The PDK used here is ASAP7 with modified .lib files: the timing, capacitance and power values were changed, while the .lef, .gds and wire RC files are unchanged. All results below are for the modified .lib, and differ from what the original PDK gives.

`config.mk`:
```
export PLATFORM = asap7
export DESIGN_NAME = dataflow_fork_reg
export DESIGN_NICKNAME = d
export VERILOG_FILES = /design/src/rtl/dataflow_fork_reg.sv
export SDC_FILE = /design/constraint.sdc
export NUM_CORES = 1
export LEC_CHECK = 0
export ABC_CLOCK_PERIOD_IN_PS = 450
export BUFFER_PORTS_ARGS = -buffer_cell BUFx4_ASAP7_75t_R
export CORE_ASPECT_RATIO = 1.25
export CORE_MARGIN = 1.2
export CORE_UTILIZATION = 50
export CORNER = TC
export DETAILED_ROUTE_END_ITERATION = 7
export PLACE_DENSITY = 0.84
export SKIP_LAST_GASP = 1
export SYNTH_ARGS = -nofsm -noshare
export SYNTH_HDL_FRONTEND = slang
export SYNTH_SLANG_ARGS = --single-unit
export TC_NLDM_LIB_FILES = /design/modified/asap7sc7p5t_AO_RVT_TT_nldm_211120.lib /design/modified/asap7sc7p5t_INVBUF_RVT_TT_nldm_220122.lib /design/modified/asap7sc7p5t_OA_RVT_TT_nldm_211120.lib /design/modified/asap7sc7p5t_SIMPLE_RVT_TT_nldm_211120.lib /design/modified/asap7sc7p5t_SEQ_RVT_TT_nldm_220123.lib
```
`constraint.sdc`:
```
# times in ps, capacitances in fF
create_clock -name clk -period 450 [get_ports clk]
set_input_delay 22.5 -clock clk [delete_from_list [all_inputs] [get_ports clk]]
set_output_delay 22.5 -clock clk [all_outputs]
set_load 5 [all_outputs]
```
`src/rtl/dataflow_fork_reg.sv`:
```
// Registered eager fork: one valid/ready input token is broadcast to NUM_OUTPUTS branches.
// Latency 1 cycle; each branch drains on its own and input stalls only on occupied, non-ready branches.
module dataflow_fork_reg #(
  parameter int WIDTH       = 32,
  parameter int NUM_OUTPUTS = 2
) (
  input  logic                         clk,
  input  logic                         rst_n,
  input  logic                         in_valid,
  output logic                         in_ready,
  input  logic [WIDTH-1:0]             in_data,
  output logic [NUM_OUTPUTS-1:0]       out_valid,
  input  logic [NUM_OUTPUTS-1:0]       out_ready,
  output logic [NUM_OUTPUTS*WIDTH-1:0] out_data
);

  if (NUM_OUTPUTS < 1) begin : g_bad_num_outputs
    $error("dataflow_fork_reg: NUM_OUTPUTS must be >= 1");
  end
  if (WIDTH < 1) begin : g_bad_width
    $error("dataflow_fork_reg: WIDTH must be >= 1");
  end

  logic [WIDTH-1:0]       data_q;
  logic [NUM_OUTPUTS-1:0] occ_q;
  logic                   live_q;
  logic                   accept;

  // A branch can take a new token if it is empty or drains this cycle.
  assign in_ready = live_q & (&(~occ_q | out_ready));
  assign accept   = in_valid & in_ready;

  always_ff @(posedge clk or negedge rst_n) begin
    if (!rst_n) begin
      data_q <= '0;
      occ_q  <= '0;
      live_q <= 1'b0;
    end else begin
      live_q <= 1'b1;
      if (accept) begin
        data_q <= in_data;
        occ_q  <= '1;
      end else begin
        occ_q  <= occ_q & ~out_ready;
      end
    end
  end

  assign out_valid = occ_q;

  for (genvar i = 0; i < NUM_OUTPUTS; i++) begin : g_out
    assign out_data[i*WIDTH +: WIDTH] = data_q;
  end

endmodule
```
`asap7_excerpts/config.mk`:
```
# From asap7/config.mk (excerpt)
# The design's config.mk overrides what is set with ?=.
export DONT_USE_CELLS          = *x1p*_ASAP7* *xp*_ASAP7*
export DONT_USE_CELLS          += SDF* ICG*
export MIN_ROUTING_LAYER       ?= M2
export MIN_CLK_ROUTING_LAYER   ?= M4
export MAX_ROUTING_LAYER       ?= M7
```
`asap7_excerpts/tech.lef`:
```
# From asap7/lef/asap7_tech_1x_201209.lef (excerpt)
LAYER M2
  TYPE ROUTING ;
  DIRECTION HORIZONTAL ;
  WIDTH 0.018 ;
  PITCH 0.045 0.036 ;
END M2
LAYER M3
  TYPE ROUTING ;
  DIRECTION VERTICAL ;
  PITCH 0.036 ;
  WIDTH 0.018 ;
END M3
LAYER M4
  TYPE ROUTING ;
  DIRECTION HORIZONTAL ;
  PITCH 0.048 ;
  WIDTH 0.024 ;
END M4
LAYER M5
  TYPE ROUTING ;
  DIRECTION VERTICAL ;
  PITCH 0.048 ;
  WIDTH 0.024 ;
END M5
LAYER M6
  TYPE ROUTING ;
  DIRECTION HORIZONTAL ;
  PITCH 0.064 ;
  WIDTH 0.032 ;
END M6
LAYER M7
  TYPE ROUTING ;
  DIRECTION VERTICAL ;
  PITCH 0.064 ;
  WIDTH 0.032 ;
  TYPE ROUTING ;
  DIRECTION VERTICAL ;
END M7
# From asap7/lef/asap7sc7p5t_28_R_1x_220121a.lef (excerpt)
SITE asap7sc7p5t
  CLASS CORE ;
  SIZE 0.054 BY 0.270 ;
END asap7sc7p5t
```
`asap7_excerpts/setRC.tcl`:
```
# From asap7/setRC.tcl (excerpt)
# kohm/um and fF/um, for estimates until the routed wires are extracted.
set_layer_rc -layer M2 -resistance 4.62311E-02 -capacitance 1.84542E-01
set_layer_rc -layer M3 -resistance 3.63251E-02 -capacitance 1.53955E-01
set_layer_rc -layer M4 -resistance 2.03083E-02 -capacitance 1.89434E-01
set_layer_rc -layer M5 -resistance 1.93005E-02 -capacitance 1.71593E-01
set_layer_rc -layer M6 -resistance 1.18619E-02 -capacitance 1.76146E-01
set_layer_rc -layer M7 -resistance 1.25311E-02 -capacitance 1.47030E-01
set_wire_rc -signal -resistance 3.23151E-02 -capacitance 1.73323E-01
set_wire_rc -clock -resistance 5.13971E-02 -capacitance 1.44549E-01
```
`asap7_excerpts/modified/cells.lib`:
```
/* modified .lib (not the original values) */
/* Excerpt of the modified library that the flow read. Cells: for some kinds of gate, the type with
   the most instances after synthesis (run 1). Some cells of the worst setup path after layout (run
   1) are included. Delay tables are given for some arcs of that path, cut to the rows and columns
   near its slews and loads. Of an arc's conditions, only those that set its delay on the path are
   kept. Further tables are examples, with their first few index points only. All files have the
   units and conditions of the first. Other cells, attributes and tables are omitted. */
/* /design/modified/asap7sc7p5t_AO_RVT_TT_nldm_211120.lib (modified) */
library (asap7sc7p5t_AO_RVT_TT_nldm_211120) {
  delay_model : table_lookup;
  capacitive_load_unit (1,ff);
  leakage_power_unit : "1pW";
  time_unit : "1ps";
  voltage_unit : "1V";
  input_threshold_pct_fall : 50;
  input_threshold_pct_rise : 50;
  nom_voltage : 0.7;
  output_threshold_pct_fall : 50;
  output_threshold_pct_rise : 50;
  slew_lower_threshold_pct_fall : 10;
  slew_lower_threshold_pct_rise : 10;
  slew_upper_threshold_pct_fall : 90;
  slew_upper_threshold_pct_rise : 90;
  lu_table_template (delay_template_7x7_x1) {
    variable_1 : input_net_transition;
    variable_2 : total_output_net_capacitance;
  }
  cell (AO21x1_ASAP7_75t_R) {
    area : 0.08748;
    leakage_power () {
      value : 65.5198;
    }
    pin (Y) {
      direction : output;
      function : "(A1 * A2) + (B)";
      max_capacitance : 46.08;
      timing () {
        related_pin : "A2";
        timing_sense : positive_unate;
        timing_type : combinational;
        cell_rise (delay_template_7x7_x1) {
          index_1 ("80, 160, 320");
          index_2 ("0.72, 1.44, 2.88");
          values ( \
            "33.5586, 37.2842, 43.9695", \
            "41.4873, 45.3393, 52.0749", \
            "51.5484, 55.9219, 62.8772" \
          );
        }
      }
    }
    pin (A1) {
      direction : input;
      capacitance : 0.417019;
    }
    pin (A2) {
      direction : input;
      capacitance : 0.427515;
    }
    pin (B) {
      direction : input;
      capacitance : 0.428053;
    }
  }
}
/* /design/modified/asap7sc7p5t_INVBUF_RVT_TT_nldm_220122.lib (modified) */
library (asap7sc7p5t_INVBUF_RVT_TT_nldm_211120) {
  lu_table_template (delay_template_7x7_x1) {
    variable_1 : input_net_transition;
    variable_2 : total_output_net_capacitance;
  }
  power_lut_template (power_template_7x7_x1) {
    variable_1 : input_transition_time;
    variable_2 : total_output_net_capacitance;
  }
  cell (BUFx2_ASAP7_75t_R) {
    area : 0.0729;
    leakage_power () {
      value : 124.148;
    }
    pin (Y) {
      direction : output;
      function : "A";
      max_capacitance : 92.16;
      timing () {
        related_pin : "A";
        timing_sense : positive_unate;
        timing_type : combinational;
        cell_rise (delay_template_7x7_x1) {
          index_1 ("5, 10, 20");
          index_2 ("1.44, 2.88, 5.76");
          values ( \
            "11.1404, 13.3216, 17.252", \
            "12.3098, 14.4451, 18.4476", \
            "14.435, 16.5847, 20.4978" \
          );
        }
      }
      internal_power () {
        related_pin : "A";
        rise_power (power_template_7x7_x1) {
          index_1 ("5, 10");
          index_2 ("1.44, 2.88");
          values ( \
            "0.179007, 0.187567", \
            "0.175252, 0.183102" \
          );
        }
      }
    }
    pin (A) {
      direction : input;
      capacitance : 0.464823;
    }
  }
  cell (INVx1_ASAP7_75t_R) {
    area : 0.04374;
    leakage_power () {
      value : 47.5777;
    }
    pin (Y) {
      direction : output;
      function : "!A";
      max_capacitance : 46.08;
      timing () {
        related_pin : "A";
        timing_sense : negative_unate;
        timing_type : combinational;
        cell_rise (delay_template_7x7_x1) {
          index_1 ("5, 10, 20");
          index_2 ("0.72, 1.44, 2.88");
          values ( \
            "6.63086, 9.4476, 14.9525", \
            "8.35139, 11.1513, 16.6204", \
            "11.1295, 14.6579, 20.318" \
          );
        }
      }
    }
    pin (A) {
      direction : input;
      capacitance : 0.60133;
    }
  }
}
/* /design/modified/asap7sc7p5t_OA_RVT_TT_nldm_211120.lib (modified) */
library (asap7sc7p5t_OA_RVT_TT_nldm_211120) {
  lu_table_template (delay_template_7x7_x1) {
    variable_1 : input_net_transition;
    variable_2 : total_output_net_capacitance;
  }
  cell (OA22x2_ASAP7_75t_R) {
    area : 0.1458;
    pin (Y) {
      direction : output;
      function : "(A1 * B1) + (A1 * B2) + (A2 * B1) + (A2 * B2)";
      max_capacitance : 92.16;
      timing () {
        related_pin : "B2";
        timing_sense : positive_unate;
        timing_type : combinational;
        when : "(A1 * !A2 * !B1)";
        cell_fall (delay_template_7x7_x1) {
          index_1 ("20, 40");
          index_2 ("23.04, 46.08");
          values ( \
            "57.2792, 88.0754", \
            "62.5483, 93.3496" \
          );
        }
      }
    }
    pin (A1) {
      direction : input;
      capacitance : 0.497984;
    }
    pin (A2) {
      direction : input;
      capacitance : 0.533135;
    }
    pin (B1) {
      direction : input;
      capacitance : 0.455138;
    }
    pin (B2) {
      direction : input;
      capacitance : 0.50474;
    }
  }
  cell (OAI21x1_ASAP7_75t_R) {
    area : 0.11664;
    leakage_power () {
      value : 148.49;
    }
    pin (Y) {
      direction : output;
      function : "(!A1 * !A2) + (!B)";
      max_capacitance : 46.08;
    }
    pin (A1) {
      direction : input;
      capacitance : 1.01228;
    }
    pin (A2) {
      direction : input;
      capacitance : 0.866772;
    }
    pin (B) {
      direction : input;
      capacitance : 1.13813;
    }
  }
}
/* /design/modified/asap7sc7p5t_SIMPLE_RVT_TT_nldm_211120.lib (modified) */
library (asap7sc7p5t_SIMPLE_RVT_TT_nldm_211120) {
  lu_table_template (delay_template_7x7_x1) {
    variable_1 : input_net_transition;
    variable_2 : total_output_net_capacitance;
  }
  power_lut_template (power_template_7x7_x1) {
    variable_1 : input_transition_time;
    variable_2 : total_output_net_capacitance;
  }
  cell (AND4x1_ASAP7_75t_R) {
    area : 0.10206;
    leakage_power () {
      value : 85.6789;
    }
    pin (Y) {
      direction : output;
      function : "(A * B * C * D)";
      max_capacitance : 46.08;
      timing () {
        related_pin : "A";
        timing_sense : positive_unate;
        timing_type : combinational;
        cell_rise (delay_template_7x7_x1) {
          index_1 ("5, 10, 20");
          index_2 ("0.72, 1.44");
          values ( \
            "24.3029, 28.1095", \
            "25.3445, 29.1837", \
            "27.7559, 31.5585" \
          );
        }
      }
      internal_power () {
        related_pin : "D";
        rise_power (power_template_7x7_x1) {
          index_1 ("5, 10");
          index_2 ("0.72, 1.44");
          values ( \
            "0.162581, 0.168337", \
            "0.157444, 0.16304" \
          );
        }
      }
    }
    pin (A) {
      direction : input;
      capacitance : 0.570835;
    }
    pin (B) {
      direction : input;
      capacitance : 0.53042;
    }
    pin (C) {
      direction : input;
      capacitance : 0.527332;
    }
    pin (D) {
      direction : input;
      capacitance : 0.545068;
    }
  }
  cell (NAND3x2_ASAP7_75t_R) {
    area : 0.2916;
    leakage_power () {
      value : 147.402;
    }
    pin (Y) {
      direction : output;
      function : "(!A) + (!B) + (!C)";
      max_capacitance : 92.16;
      timing () {
        related_pin : "C";
        timing_sense : negative_unate;
        timing_type : combinational;
        cell_rise (delay_template_7x7_x1) {
          index_1 ("80, 160, 320");
          index_2 ("11.52, 23.04");
          values ( \
            "68.4139, 93.6338", \
            "94.5291, 125.856", \
            "131.104, 174.093" \
          );
        }
      }
    }
    pin (A) {
      direction : input;
      capacitance : 2.51165;
    }
    pin (B) {
      direction : input;
      capacitance : 2.45515;
    }
    pin (C) {
      direction : input;
      capacitance : 2.26544;
    }
  }
  cell (TIEHIx1_ASAP7_75t_R) {
    area : 0.04374;
    leakage_power () {
      value : 0.666393;
    }
    pin (H) {
      direction : output;
      function : "1";
    }
  }
}
/* /design/modified/asap7sc7p5t_SEQ_RVT_TT_nldm_220123.lib (modified) */
library (asap7sc7p5t_SEQ_RVT_TT_nldm_220123) {
  lu_table_template (delay_template_7x7) {
    variable_1 : input_net_transition;
    variable_2 : total_output_net_capacitance;
  }
  power_lut_template (passive_power_template_7x1) {
    variable_1 : input_transition_time;
  }
  cell (DFFASRHQNx1_ASAP7_75t_R) {
    area : 0.37908;
    leakage_power () {
      value : 277.013;
    }
    pin (QN) {
      direction : output;
      function : "IQN";
      max_capacitance : 46.08;
      timing () {
        related_pin : "CLK";
        timing_sense : non_unate;
        timing_type : rising_edge;
        cell_fall (delay_template_7x7) {
          index_1 ("10, 20, 40");
          index_2 ("0.72, 1.44, 2.88");
          values ( \
            "41.6014, 46.0906, 53.088", \
            "44.1866, 48.677, 55.6758", \
            "48.5433, 53.0391, 60.0399" \
          );
        }
      }
    }
    pin (CLK) {
      direction : input;
      capacitance : 0.444383;
      internal_power () {
        when : "(!D * !RESETN * !SETN * !QN)";
        rise_power (passive_power_template_7x1) {
          index_1 ("5, 10, 20");
          values ( \
            "0.293715, 0.290519, 0.285151" \
          );
        }
      }
    }
    pin (D) {
      direction : input;
      capacitance : 0.539212;
    }
    pin (RESETN) {
      direction : input;
      capacitance : 0.710198;
    }
    pin (SETN) {
      direction : input;
      capacitance : 1.03627;
    }
    ff (IQN,IQNN) {
      clear : "!SETN";
      clocked_on : "CLK";
      next_state : "!D";
      preset : "!RESETN";
    }
  }
}
```
The following results are with the modified .lib, not the original.
======== Word level (Yosys, flattened, before mapping) ========
Index checks and enable logic that the tools add are counted.
W data, S select, Z words.
word-level totals
  output and inout bits ................... 67
  logic and storage cells ................. 11
  input bits .............................. 37
  bits in registers ....................... 35
  memories ................................ 0
  bits in writable memories ............... 0
  bits in read-only memories .............. 0
  bits in latches ......................... 0
operators by class
  shift-type cells ........................ 0
  multiplexer cells ....................... 1
  bitwise logic cells ..................... 6
  equality and inequality tests ........... 0
  $lt $le $gt $ge ......................... 0
  reduce and logical (&&, ||, !) cells .... 1
  add/subtract/negate cells ............... 0
  div/mod/pow operators ................... 0
  multiply operators ...................... 0
operators by type and width
  operator           count
  $not A2 Y2         2
  $and A1 B1 Y1      2
  $and A2 B2 Y2      1
  $mux W2            1
  $or A2 B2 Y2       1
  $reduce_and A2 Y1  1

======== Depth between registers and ports, before layout ========
Gate-level depths: netlist (run 1).
  word-level depth ........................ 6
  gate-level depth with buffers ........... 6
  mapped depth without buffers ............ 3

======== Worst setup path after synthesis (run 1) ========
OpenSTA, ideal clock, no wires.
  path type ............................... reg-to-reg
  start ................................... reg occ_q[1], in the netlist out_valid[1]
  end ..................................... reg data_q[10]
  data arrival time ....................... 155.0 ps
  required time ........................... 436.1 ps
  period minus slack after synthesis ...... 168.9 ps
  buffers on the path ..................... 3
  library setup time ...................... 13.9 ps
  setup slack ............................. 281.1 ps
  cell stages (with the launch flop) ...... 7
  cell sequence ........................... DFFASRHQNx1 > OA22x2 > BUFx6f > NAND3x2 > BUFx3 > AO21x1 > BUFx3
between the ends
  longest elaborated chain between the ends .. 5
ends and longest elaborated chain
  element                 RTL line  source
  start, declared         25        logic [NUM_OUTPUTS-1:0] occ_q;
  start signal, assigned  44        occ_q <= occ_q & ~out_ready;
  $not A2 Y2              30        assign in_ready = live_q & (&(~occ_q | out_ready));
  $or A2 B2 Y2            30
  $reduce_and A2 Y1       30
  $and A1 B1 Y1           30
  $and A1 B1 Y1           31        assign accept = in_valid & in_ready;
  end signal, assigned    41        data_q <= in_data;
  end, declared           24        logic [WIDTH-1:0] data_q;
No other way between the ends.
A chain may end at the register's enable or synchronous reset.

======== Worst setup path after layout (run 1) ========
  start ................................... reg occ_q[1], in the netlist out_valid[1]
  end ..................................... reg data_q[22]
Same word-level chain as after synthesis.

======== Use of the excerpt's cells after synthesis (run 1) ========
instances and area
  cell                          count  area of all instances (um^2)
  BUFx2                         43     3.135
  INVx1                         37     1.618
  DFFASRHQNx1                   35     13.268
  AND4x1                        32     3.266
  AO21x1                        29     2.537
  OAI21x1                       2      0.233
  NAND3x2                       1      0.292
  OA22x2                        1      0.146
  TIEHIx1                       1      0.044
  types not in the excerpt (5)  37     3.455
  total                         218    27.994

======== Worst setup path after layout (run 1), arc by arc ========
With extracted wires. A load is pins plus wire; the timer also models wire resistance, so a delay can differ from the table's value at that load.
start of the path
  path type ............................... reg-to-reg
  launch clock arrival .................... 30.3 ps
arc by arc
  cell         arc        edges         wire delay to the input (ps)  slew at the input (ps)  fanout  load (fF)  cell delay (ps)  arrival at the output (ps)
  DFFASRHQNx1  CLK -> QN  rise -> fall  0.0                           18.5                    3       2.36       52.7             82.9
  OA22x2       B2 -> Y    fall -> fall  0.1                           27.0                    34      24.04      56.9             140.0
  NAND3x2      C -> Y     fall -> rise  6.8                           80.6                    34      21.17      87.6             234.5
  AO21x1       A2 -> Y    rise -> rise  6.7                           130.4                   1       0.58       37.8             279.0
at the end point
  data arrival time ....................... 279.0 ps
  required time ........................... 466.5 ps
  setup slack ............................. 187.5 ps

The following results are with the modified .lib, not the original.
==> metrics.md, run 1 <==
| Metric | Value |
|---|---|
| Flops & latches, synth | 35 |
| Hold-fix buffers, CTS | 2 |
| Crit path max-delay family | compound AO/OA/AOI/OAI gates |
| Final instance area | 36.52 um2 |
| Area after DPL | 35.74 um2 |
| Hold Fails Final Rpt | 0 |
| Vias in the first global route | 1981 |
| Number of diodes | 0 |
| WL final | 553 um |
| Power Internal | 210.3 uW |
| Clk Latency, worst-skew pair | 30 ps |
| Via Count | 1912 |
| Worst flop-to-flop path startpoint | out_valid[1] |
| Cells after synthesis | 218 |
| Dpl hpwl | 441.9 um |
| Ys async rst share | 100.0% |
| Buf/Inv on CP | 0 |
| Critical path's slowest cell | NAND3x2 |
| DRC viols | 0 |
| DR vias/cell | 5.432 |
| Worst Path Required | 467 ps |
| Die area | 97.88 um2 |
| Hold WS | 4.227 ps |
| Global-route wire length before repair | 913 um |
| Post-synthesis sequential area ratio | 47.40% |
| Pin count of the biggest net entering global routing | 36 |
| Post-CTS setup buffer count | 0 |
| Clk_skew | 2.155 ps |
| CP max FO | 34 |
| Comb pwr share | 53.8% |
| CTS sink count | 35 |
| Worst-Margin Slew | 130.5 ps |
| Total CTS buffers | 5 |
| Pwr Density | 9459 nW/um2 |
| Tot GR Track Use | 7.430% |
| Clock power frac | 12.8% |
| Final Util | 67.89% |
| Run status | completed |
| Ys Warns | 1 |
| DRT Pass-1 Iters | 2 |
| M4 track demand over resource | 4.731% |
| M2 usage | 13.47% |
| Max-slew headroom | 59.22% |
| Clock root buffer | BUFx2 |
| Synthesized area | 27.99 um2 |
| CTS clk-pin slew, worst paths | 19 ps |
| Max Root-Sink Buffers | 2 |
| # fillers | 287 |
| FP Rows | 30 |
| RSZ-0062 raised after global routing | false |
| Tot Pwr | 345.5 uW |
| CTS tree | done |
| Resized Gates After CTS | 0 |
| RR Endpoint | data_q[22] |
| Critical-path cell list | OA22x2 > NAND3x2 > AO21x1 |
| R2R Setup Slk | 188 ps |
| Nets | 328 |
| CP Launch Type | flop |
| Setup CP Type | flop to flop |
| Max frequency | 3810 MHz |
| Register Area | 13.27 um2 |
| M2 WL | 162 um |
| H-tree depth | 2 |
| GRT Residual Overflow | 0 |
| Area of the multi-input gates | 6.911 um2 |
| P_leak | 23.31 nW |
| Synth area leader | DFFASRHQNx1 |
| Crit path arrival time | 279 ps |
| Final worst path period share | 58.32% |
| Initial DRC count | 20 |
| Post-synth cell types | 14 |
| M3 Resource Use GR | 14.85% |
| Psw | 135.2 uW |
| Chip Width | 9.092 um |
| Final Critical Period | 262.5 ps |
| Fraction of layout instances using a drive strength above 1 | 40.41% |
| DR WL M4 | 76 um |
| VDD IR-drop max | 0.001764 V |
| Routability congestion estimate | 0.4978 |
| I/O pin cnt | 104 |
| Die H | 10.77 um |
| Core ar. | 53.80 um2 |
| Max incr delay on CP | 88 ps |
| Most common cell in the netlist | BUFx2 |
| Top cells by count, synth | 43 x BUFx2, 37 x INVx1, 35 x DFFASRHQNx1 |
| M3 WL | 267 um |
| Layout Area Growth over Synthesis | 30.47% |
| Initial Util | 52.03% |
| TNS Setup | 0 ps |
| Number of max-cap violations | 0 |
| # setup viols final | 0 |
| Post-synth top area share | 47.40% |
| Seq pwr share | 33.4% |
| FF-to-FF path depth | 3 |
| Crit end category | flop |
| Switch share | 39.12% |
| Wirelength per Cell | 1.571 um |
| Predominant post-synthesis flop cell | DFFASRHQNx1 |
| Antenna Nets Post-Route | 0 |
| Min-Delay Path Class | input pin to asynchronous set/reset pin |
| Number of buffers inserted by port buffering | 103 |
| Max Transition Viols Final | 0 |
| Ranking of synthesized cells by area | DFFASRHQNx1 47%, AND4x1 12%, BUFx2 11% |
| Syn avg cell area | 0.1284 um2 |
| Gr busiest metal | M3 |
[metrics by stage]
| step | std cells | setup WS [ps] |
|---|---|---|
| 2_1_floorplan | 253 | 281.1 |
| 3_3_place_gp | 341 | 198.3 |
| 3_5_place_dp | 341 | 192.6 |
| 4_1_cts | 351 | 193.0 |
| 5_1_grt | 352 | 174.7 |
| 6_report | 352 | 187.5 |
[worst register-to-register path: stages (launching register included)]
cell         delay (ps)
DFFASRHQNx1          53
OA22x2               57
NAND3x2              94
AO21x1               45
[power by group through the flow]
stage | logic [mW] | clock network, mW | registers, mW
after global placement | 0.186 | 0 | 0.117
final | 0.186 | 0.0441 | 0.115
after floorplan | 0.151 | 0 | 0.117
after detailed placement | 0.187 | 0 | 0.118
after CTS | 0.188 | 0.0445 | 0.116
after global routing | 0.193 | 0.0480 | 0.116
[final cells by class]
class | instances | area share (%)
clock inverter | 1 | 0.1597
tap | 60 | 4.790
timing repair buffer | 106 | 29.38
clock buffer | 7 | 1.397
tie | 36 | 4.311
multi-input combinational | 69 | 18.92
inverter | 38 | 4.711
sequential | 35 | 36.33
[placed cells by master (no fill, tap or decap), drive strengths merged]
master / synthesis / routed
OAI21: 2 / 2
AO21: 29 / 29
AND4: 32 / 32
INV: 38 / 39
DFFASRHQN: 35 / 35
NAND3: 1 / 1
AOI21: 3 / 3
TIEHI: 1 / 36
OA22: 1 / 1
BUF: 75 / 113
AND2: 1 / 1
[layer usage]
metal,vias to the layer above,part of all wire [%]
M1,749,-
M2,947,29
M3,154,48
M4,62,14
M5,0,8.5
M6,0,0
M7,-,0
[how the worst max path moves through the flow]
stage	end	startpoint	depth (start not counted)
2_1_floorplan	data_q[10]	out_valid[1]	6
3_3_place_gp	data_q[20]	out_valid[1]	3
3_5_place_dp	data_q[20]	out_valid[1]	3
4_1_cts	data_q[19]	out_valid[1]	3
5_1_grt	data_q[22]	out_valid[1]	3
6_report	data_q[22]	out_valid[1]	3
[registers in the layout (all words and copies together) (netlist names)]
register and cells:
data_q 32, out_valid 2, live_q 1
[cell families after synthesis]
logic type	count (synthesis)	synth area share [%]
compound gates	35	11.67
buf+inv	113	27.76
flops	35	47.40
other cells	1	0.1563
simple gates	34	13.02
No activity file was read; power rests on OpenSTA's default activity.
==> inputs of run 2 (changes only) <==
--- a/config.mk
+++ b/config.mk
@@ -5,14 +5,14 @@
 export SDC_FILE = /design/constraint.sdc
 export NUM_CORES = 1
 export LEC_CHECK = 0
-export ABC_CLOCK_PERIOD_IN_PS = 450
+export ABC_CLOCK_PERIOD_IN_PS = 225
 export BUFFER_PORTS_ARGS = -buffer_cell BUFx4_ASAP7_75t_R
 export CORE_ASPECT_RATIO = 1.25
 export CORE_MARGIN = 1.2
-export CORE_UTILIZATION = 50
+export CORE_UTILIZATION = 43
 export CORNER = TC
 export DETAILED_ROUTE_END_ITERATION = 7
-export PLACE_DENSITY = 0.84
+export PLACE_DENSITY = 0.77
 export SKIP_LAST_GASP = 1
 export SYNTH_ARGS = -nofsm -noshare
 export SYNTH_HDL_FRONTEND = slang
==> constraint.sdc (replaced) <==
# times in ps, capacitances in fF
create_clock -name clk -period 225 [get_ports clk]
set_input_delay 11.25 -clock clk [delete_from_list [all_inputs] [get_ports clk]]
set_output_delay 11.25 -clock clk [all_outputs]
set_load 5 [all_outputs]
The following results are with the modified .lib, not the original.
==> run 2 against run 1 <==
Die area is 12% higher. Worst hold slack better by 2.4 ps. Count of clock-buffer cells in the layout is 1 lower.
==> metrics.md, run 2 (synthesis results as in run 1) <==
| Metric | Value |
|---|---|
| Run status | completed |
| Dpl hpwl | 455.3 um (+3.0%) |
| Antenna Nets Post-Route | 0 (unchanged) |
| Max incr delay on CP | 53 ps (-35 ps) |
| Hold WS | 6.666 ps (+2.438 ps) |
| P_leak | 23.95 nW (+2.7%) |
| Wirelength per Cell | 1.598 um (+1.7%) |
| RSZ-0062 raised after global routing | false |
| Tot Pwr | 701.6 uW (+100%) |
| Crit end category | primary output |
| VDD IR-drop max | 0.002951 V (+67%) |
| Layout Area Growth over Synthesis | 32.65% |
| Nets | 333 (+1.5%) |
| H-tree depth | 2 (unchanged) |
| Leading cell type in the layout, fill and taps excluded | BUFx4 |
| Crit path arrival time | 189 ps (-90 ps) |
| Max Transition Viols Final | 0 (unchanged) |
| CP Launch Type | flop |
| Die H | 11.42 um (+6.1%) |
| FP Rows | 32 (+6.7%) |
| CTS sink count | 35 (unchanged) |
| Post-CTS setup buffer count | 0 (unchanged) |
| CTS clk-pin slew, worst paths | 21 ps (+2 ps) |
| Fraction of layout instances using a drive strength above 1 | 41.41% (+1.0 points) |
| Worst-Margin Slew | 100.0 ps (-30.47 ps) |
| Die area | 109.8 um2 (+12%) |
| Max Root-Sink Buffers | 2 (unchanged) |
| Commonest non-fill, non-tap cells in the layout | 103 x BUFx4, 37 x INVx1, 36 x TIEHIx1 |
| Routability congestion estimate | 0.5266 (+5.8%) |
| DRC viols | 0 (unchanged) |
| DRT Pass-1 Iters | 3 (+1) |
| Initial DRC count | 12 (-40%) |
| Core ar. | 61.59 um2 (+14%) |
| Pin count of the biggest net entering global routing | 36 (unchanged) |
| Max frequency | 4984 MHz |
| # setup viols final | 0 (unchanged) |
| Min-Delay Path Class | input pin to flop |
| Chip Width | 9.616 um (+5.8%) |
| Final worst path period share | 89.18% |
| Number of max-cap violations | 0 (unchanged) |
| Worst Path Required | 214 ps (-253 ps) |
| R2R Setup Slk | 40 ps (-148 ps) |
| WL final | 577 um (+4.3%) |
| Final Util | 60.30% (-7.6 points) |
| Hold Fails Final Rpt | 0 (unchanged) |
| Fin cells | 361 (+2.6%) |
| Placed insts | 347 (+1.8%) |
| Tot GR Track Use | 6.334% (-1.1 points) |
| Final Critical Period | 200.6 ps |
| Area after DPL | 36.09 um2 (+0.98%) |
| Pwr Density | 18890 nW/um2 (+100%) |
| Critical-path cell list | OA22x2 > BUFx3 > AND2x2 > BUFx4 |
| Reg with most FFs | data_q |
| Total CTS buffers | 5 (unchanged) |
| TNS Setup | 0 ps (unchanged) |
| Setup CP Type | flop to primary output |
| DR vias/cell | 5.396 (-0.66%) |
| Clk_skew | 2.290 ps (+0.1355 ps) |
| Final instance area | 37.14 um2 (+1.7%) |
| Max reg flops | 32 (unchanged) |
| Global-route wire length before repair | 887 um (-2.8%) |
| Number of buffers inserted by port buffering | 103 (unchanged) |
| Final WS setup | 24.35 ps (-163.2 ps) |
| Clk Latency, worst-skew pair | 32 ps (about the same) |
| I/O pin cnt | 104 (unchanged) |
| Initial Util | 45.46% (-6.6 points) |
| Critical path's slowest cell | DFFASRHQNx1 |
| GRT Residual Overflow | 0 (unchanged) |
| Clock root buffer | BUFx2 |
| CTS tree | done |
| Pre-CTS WS | 42.32 ps (-150.2 ps) |
| Number of diodes | 0 (unchanged) |
| Via Count | 1948 (+1.9%) |
| CP max FO | 33 (-2.9%) |
| Max-slew headroom | 68.74% (+9.5 points) |
| Vias in the first global route | 1927 (-2.7%) |
run 2: layer usage:
layer	GRT usage [%]	up-vias	part of all wire [%]	wire [um]
M4	4.024	58	13	76
M1	-	759	-	-
M6	0	0	0	0
M3	11.63	147	44	253
M2	11.94	982	33	193
M7	0	-	0	0
M5	3.908	2	9.4	54
run 2: final cells by class:
class,instances,area [um2]
Clock buffer,6,0.4811
Clock inverter,2,0.1312
Fill cell,337,24.45
Inverter,38,1.720
Multi-Input combinational cell,69,6.911
Sequential cell,35,13.27
Tap cell,64,1.866
Tie cell,36,1.575
Timing Repair Buffer,111,11.18
run 2: worst paths after layout:
path                              start            to  cells past startpoint
max                        out_valid[1]      in_ready                      4
min in group asynchronous         rst_n  out_valid[0]                      3
min reg2reg                out_valid[1]  out_valid[1]                      1
max reg2reg                      live_q    data_q[19]                      4
min                        out_ready[0]  out_valid[0]                      4
max in group asynchronous         rst_n     data_q[9]                      3
run 2: repair_timing:
| action | CTS | global route |
|---|---|---|
| resized for setup | 0 | 0 |
| setup endpoints to repair | 0 | 0 |
| endpoints found under the hold margin | 37 | 0 |
| hold buffers | 6 | 0 |
run 2: worst max-delay path: cells and delay by family (launching register included):
family	cells	cell delay [ps]
DFF	1	53
and+or+nand+nor	1	26
buffers and inverters	2	45
AOI/OAI and AO/OA	1	30
run 2: power by group:
| group | total, mW | internal, mW | switching [mW] |
|---|---|---|---|
| logic | 0.375 | 0.170 | 0.205 |
| clock network | 0.0964 | 0.0356 | 0.0608 |
| registers | 0.231 | 0.218 | 0.0123 |
| total | 0.702 | 0.424 | 0.278 |
==> inputs of run 3 (changes only) <==
--- a/config.mk
+++ b/config.mk
@@ -5,14 +5,14 @@
 export SDC_FILE = /design/constraint.sdc
 export NUM_CORES = 1
 export LEC_CHECK = 0
-export ABC_CLOCK_PERIOD_IN_PS = 225
+export ABC_CLOCK_PERIOD_IN_PS = 190
 export BUFFER_PORTS_ARGS = -buffer_cell BUFx4_ASAP7_75t_R
 export CORE_ASPECT_RATIO = 1.25
 export CORE_MARGIN = 1.2
-export CORE_UTILIZATION = 43
+export CORE_UTILIZATION = 48
 export CORNER = TC
 export DETAILED_ROUTE_END_ITERATION = 7
-export PLACE_DENSITY = 0.77
+export PLACE_DENSITY = 0.92
 export SKIP_LAST_GASP = 1
 export SYNTH_ARGS = -nofsm -noshare
 export SYNTH_HDL_FRONTEND = slang
==> constraint.sdc (replaced) <==
# times in ps, capacitances in fF
create_clock -name clk -period 190 [get_ports clk]
set_input_delay 9.5 -clock clk [delete_from_list [all_inputs] [get_ports clk]]
set_output_delay 9.5 -clock clk [all_outputs]
set_load 5 [all_outputs]
The following results are with the modified .lib, not the original.
==> run 3 against run 2 <==
Clock power increased by 7%. Final area grew 0.35%. Largest power group unchanged. Non-clock buffer count rose by 3. Critical path type unchanged. Combinational power is 20% higher. Cell count is 0.28% higher. Via count grew 2.5%. Largest cell class unchanged.
==> metrics.md, run 3 (synthesis results as in run 1) <==
| Metric | Value |
|---|---|
| Run status | completed |
| Worst-Margin Slew | 98.10 ps (-1.913 ps) |
| Worst Hold Path EP | out_valid[0] |
| Vias in the first global route | 2059 (+6.9%) |
| GRT Residual Overflow | 0 (unchanged) |
| Core ar. | 56.50 um2 (-8.3%) |
| Tot Pwr | 825.2 uW (+18%) |
| Number of diodes | 0 (unchanged) |
| Setup CP Type | flop to primary output |
| Dpl hpwl | 480.3 um (+5.5%) |
| CTS clk-pin slew, worst paths | 22 ps (about the same) |
| # setup viols final | 0 (unchanged) |
| Total CTS buffers | 5 (unchanged) |
| Worst flop-to-flop path startpoint | live_q |
| Initial Util | 49.55% (+4.1 points) |
| DRT Pass-1 Iters | 2 (-1) |
| CTS tree | done |
| Final Critical Period | 180.9 ps |
| Min-Delay Path Class | input pin to flop |
| Die H | 10.94 um (-4.2%) |
| TNS Setup | 0 ps (unchanged) |
| P_leak | 24.18 nW (+0.97%) |
| Crit end category | primary output |
| Number of max-cap violations | 0 (unchanged) |
| Pin count of the biggest net entering global routing | 36 (unchanged) |
| Layout Area Growth over Synthesis | 33.12% |
| Hold Crit Start | out_ready[0] |
| Wirelength per Cell | 1.655 um (+3.5%) |
| Hold Crit Depth | 4 (unchanged) |
| Max Transition Viols Final | 0 (unchanged) |
| R2R Setup Slk | 17 ps (-22 ps) |
| CP Launch Type | flop |
| # fillers | 301 (-11%) |
| I/O pin cnt | 104 (unchanged) |
| Initial DRC count | 35 (+23) |
| Area of the multi-input gates | 6.911 um2 (unchanged) |
| Max frequency | 5527 MHz |
| Commonest non-fill, non-tap cells in the layout | 103 x BUFx4, 37 x INVx1, 36 x TIEHIx1 |
| Die area | 101.0 um2 (-8.1%) |
| VDD IR-drop max | 0.004287 V (+45%) |
| Max reg flops | 32 (unchanged) |
| RSZ-0062 raised after global routing | false |
| Routability congestion estimate | 0.5127 (-2.6%) |
| Antenna Nets Post-Route | 0 (unchanged) |
| CTS sink count | 35 (unchanged) |
| Clk Latency, worst-skew pair | 32 ps (about the same) |
| Via Count | 1997 (+2.5%) |
| Max Root-Sink Buffers | 2 (unchanged) |
| Tot GR Track Use | 7.493% (+1.2 points) |
| Critical path's slowest cell | DFFASRHQNx1 |
| Hold Fails Final Rpt | 0 (unchanged) |
| Max incr delay on CP | 53 ps (about the same) |
| DR vias/cell | 5.517 (+2.2%) |
| Leading cell type in the layout, fill and taps excluded | BUFx4 |
| Clock root buffer | BUFx2 |
| Hold WS | 4.420 ps (-2.245 ps) |
| Crit path max-delay family | flip-flops |
| FP Rows | 31 (-3.1%) |
| Global-route wire length before repair | 975 um (+9.9%) |
| Reg with most FFs | data_q |
| Max-slew headroom | 69.34% (+0.60 points) |
| Final worst path period share | 95.23% |
| WL final | 599 um (+3.8%) |
| DRC viols | 0 (unchanged) |
| Chip Width | 9.230 um (-4.0%) |
| Crit path arrival time | 171 ps (-18 ps) |
| FF-to-FF path depth | 4 (unchanged) |
| Worst Path Required | 181 ps (-33 ps) |
| Fraction of layout instances using a drive strength above 1 | 42.00% (+0.59 points) |
| H-tree depth | 2 (unchanged) |
| Area after DPL | 36.14 um2 (+0.16%) |
| Pwr Density | 22140 nW/um2 (+17%) |
| Final instance area | 37.27 um2 (+0.35%) |
| CP max FO | 17 (-48%) |
| Buf/Inv on CP | 2 (unchanged) |
| Register Area | 13.27 um2 (unchanged) |
| Number of buffers inserted by port buffering | 103 (unchanged) |
| RR Endpoint | data_q[8] |
| Critical-path cell list | OA22x2 > BUFx6f > AND2x2 > BUFx4 |
| Nets | 336 (+0.90%) |
| Clk_skew | 3.130 ps (+0.8398 ps) |
## run 3: cell count changes in the layout (fill, tap and decap cells not counted)
cell	before	now
BUFx3	1	4
BUFx4f	1	0
INVx2	1	3
INVx3	1	0
## run 3: worst max path at each step
stage                       startpoint         end  cells past startpoint
after floorplan           out_valid[1]  data_q[10]                      6
after global placement          live_q  data_q[15]                      4
after detailed placement        live_q  data_q[17]                      4
after CTS                 out_valid[1]    in_ready                      4
after global routing      out_valid[1]    in_ready                      4
final                     out_valid[1]    in_ready                      4
## run 3: through the flow
stage          setup WS (ps)  utilization, %  cells
2_1_floorplan          21.09               -    253
3_3_place_gp           27.38           63.97    347
3_5_place_dp           23.32           63.97    347
5_1_grt                3.049           65.96    362
4_1_cts                1.220           65.70    361
6_report               9.054           65.96    362
## run 3: cell type report
cell class	instances	area share, %
clock buffer	5	0.9781
clock inverter	3	0.4695
inverter	38	4.617
timing repair buffer	114	30.71
tie	36	4.225
sequential	35	35.60
tap	62	4.851
multi-input combinational	69	18.54
## run 3: power breakdown
part	internal (mW)	switching, mW
clock	0.0329	0.0701
combinational	0.204	0.245
sequential	0.259	0.0146
## run 3: layer usage
layer  routed length, um  vias up  global-route usage, %
M1                     -      765                      -
M2                   189     1015                  14.19
M3                   295      152                  15.01
M4                    56       65                  3.302
M5                    57        0                  4.316
M6                     0        0                      0
M7                     0        -                      0
## run 3: worst register-to-register path, stage by stage, from the launching register on
cell         delay [ps]
DFFASRHQNx1          54
INVx5                24
NAND3x2              31
BUFx3                23
AO21x1               27
## run 3: repair_timing
action | in CTS | in global routing
endpoints found under the setup margin | 0 | 1
hold buffers | 6 | 0
hold endpoints to repair | 37 | 0
setup buffers | 0 | 1
resized for setup | 0 | 2
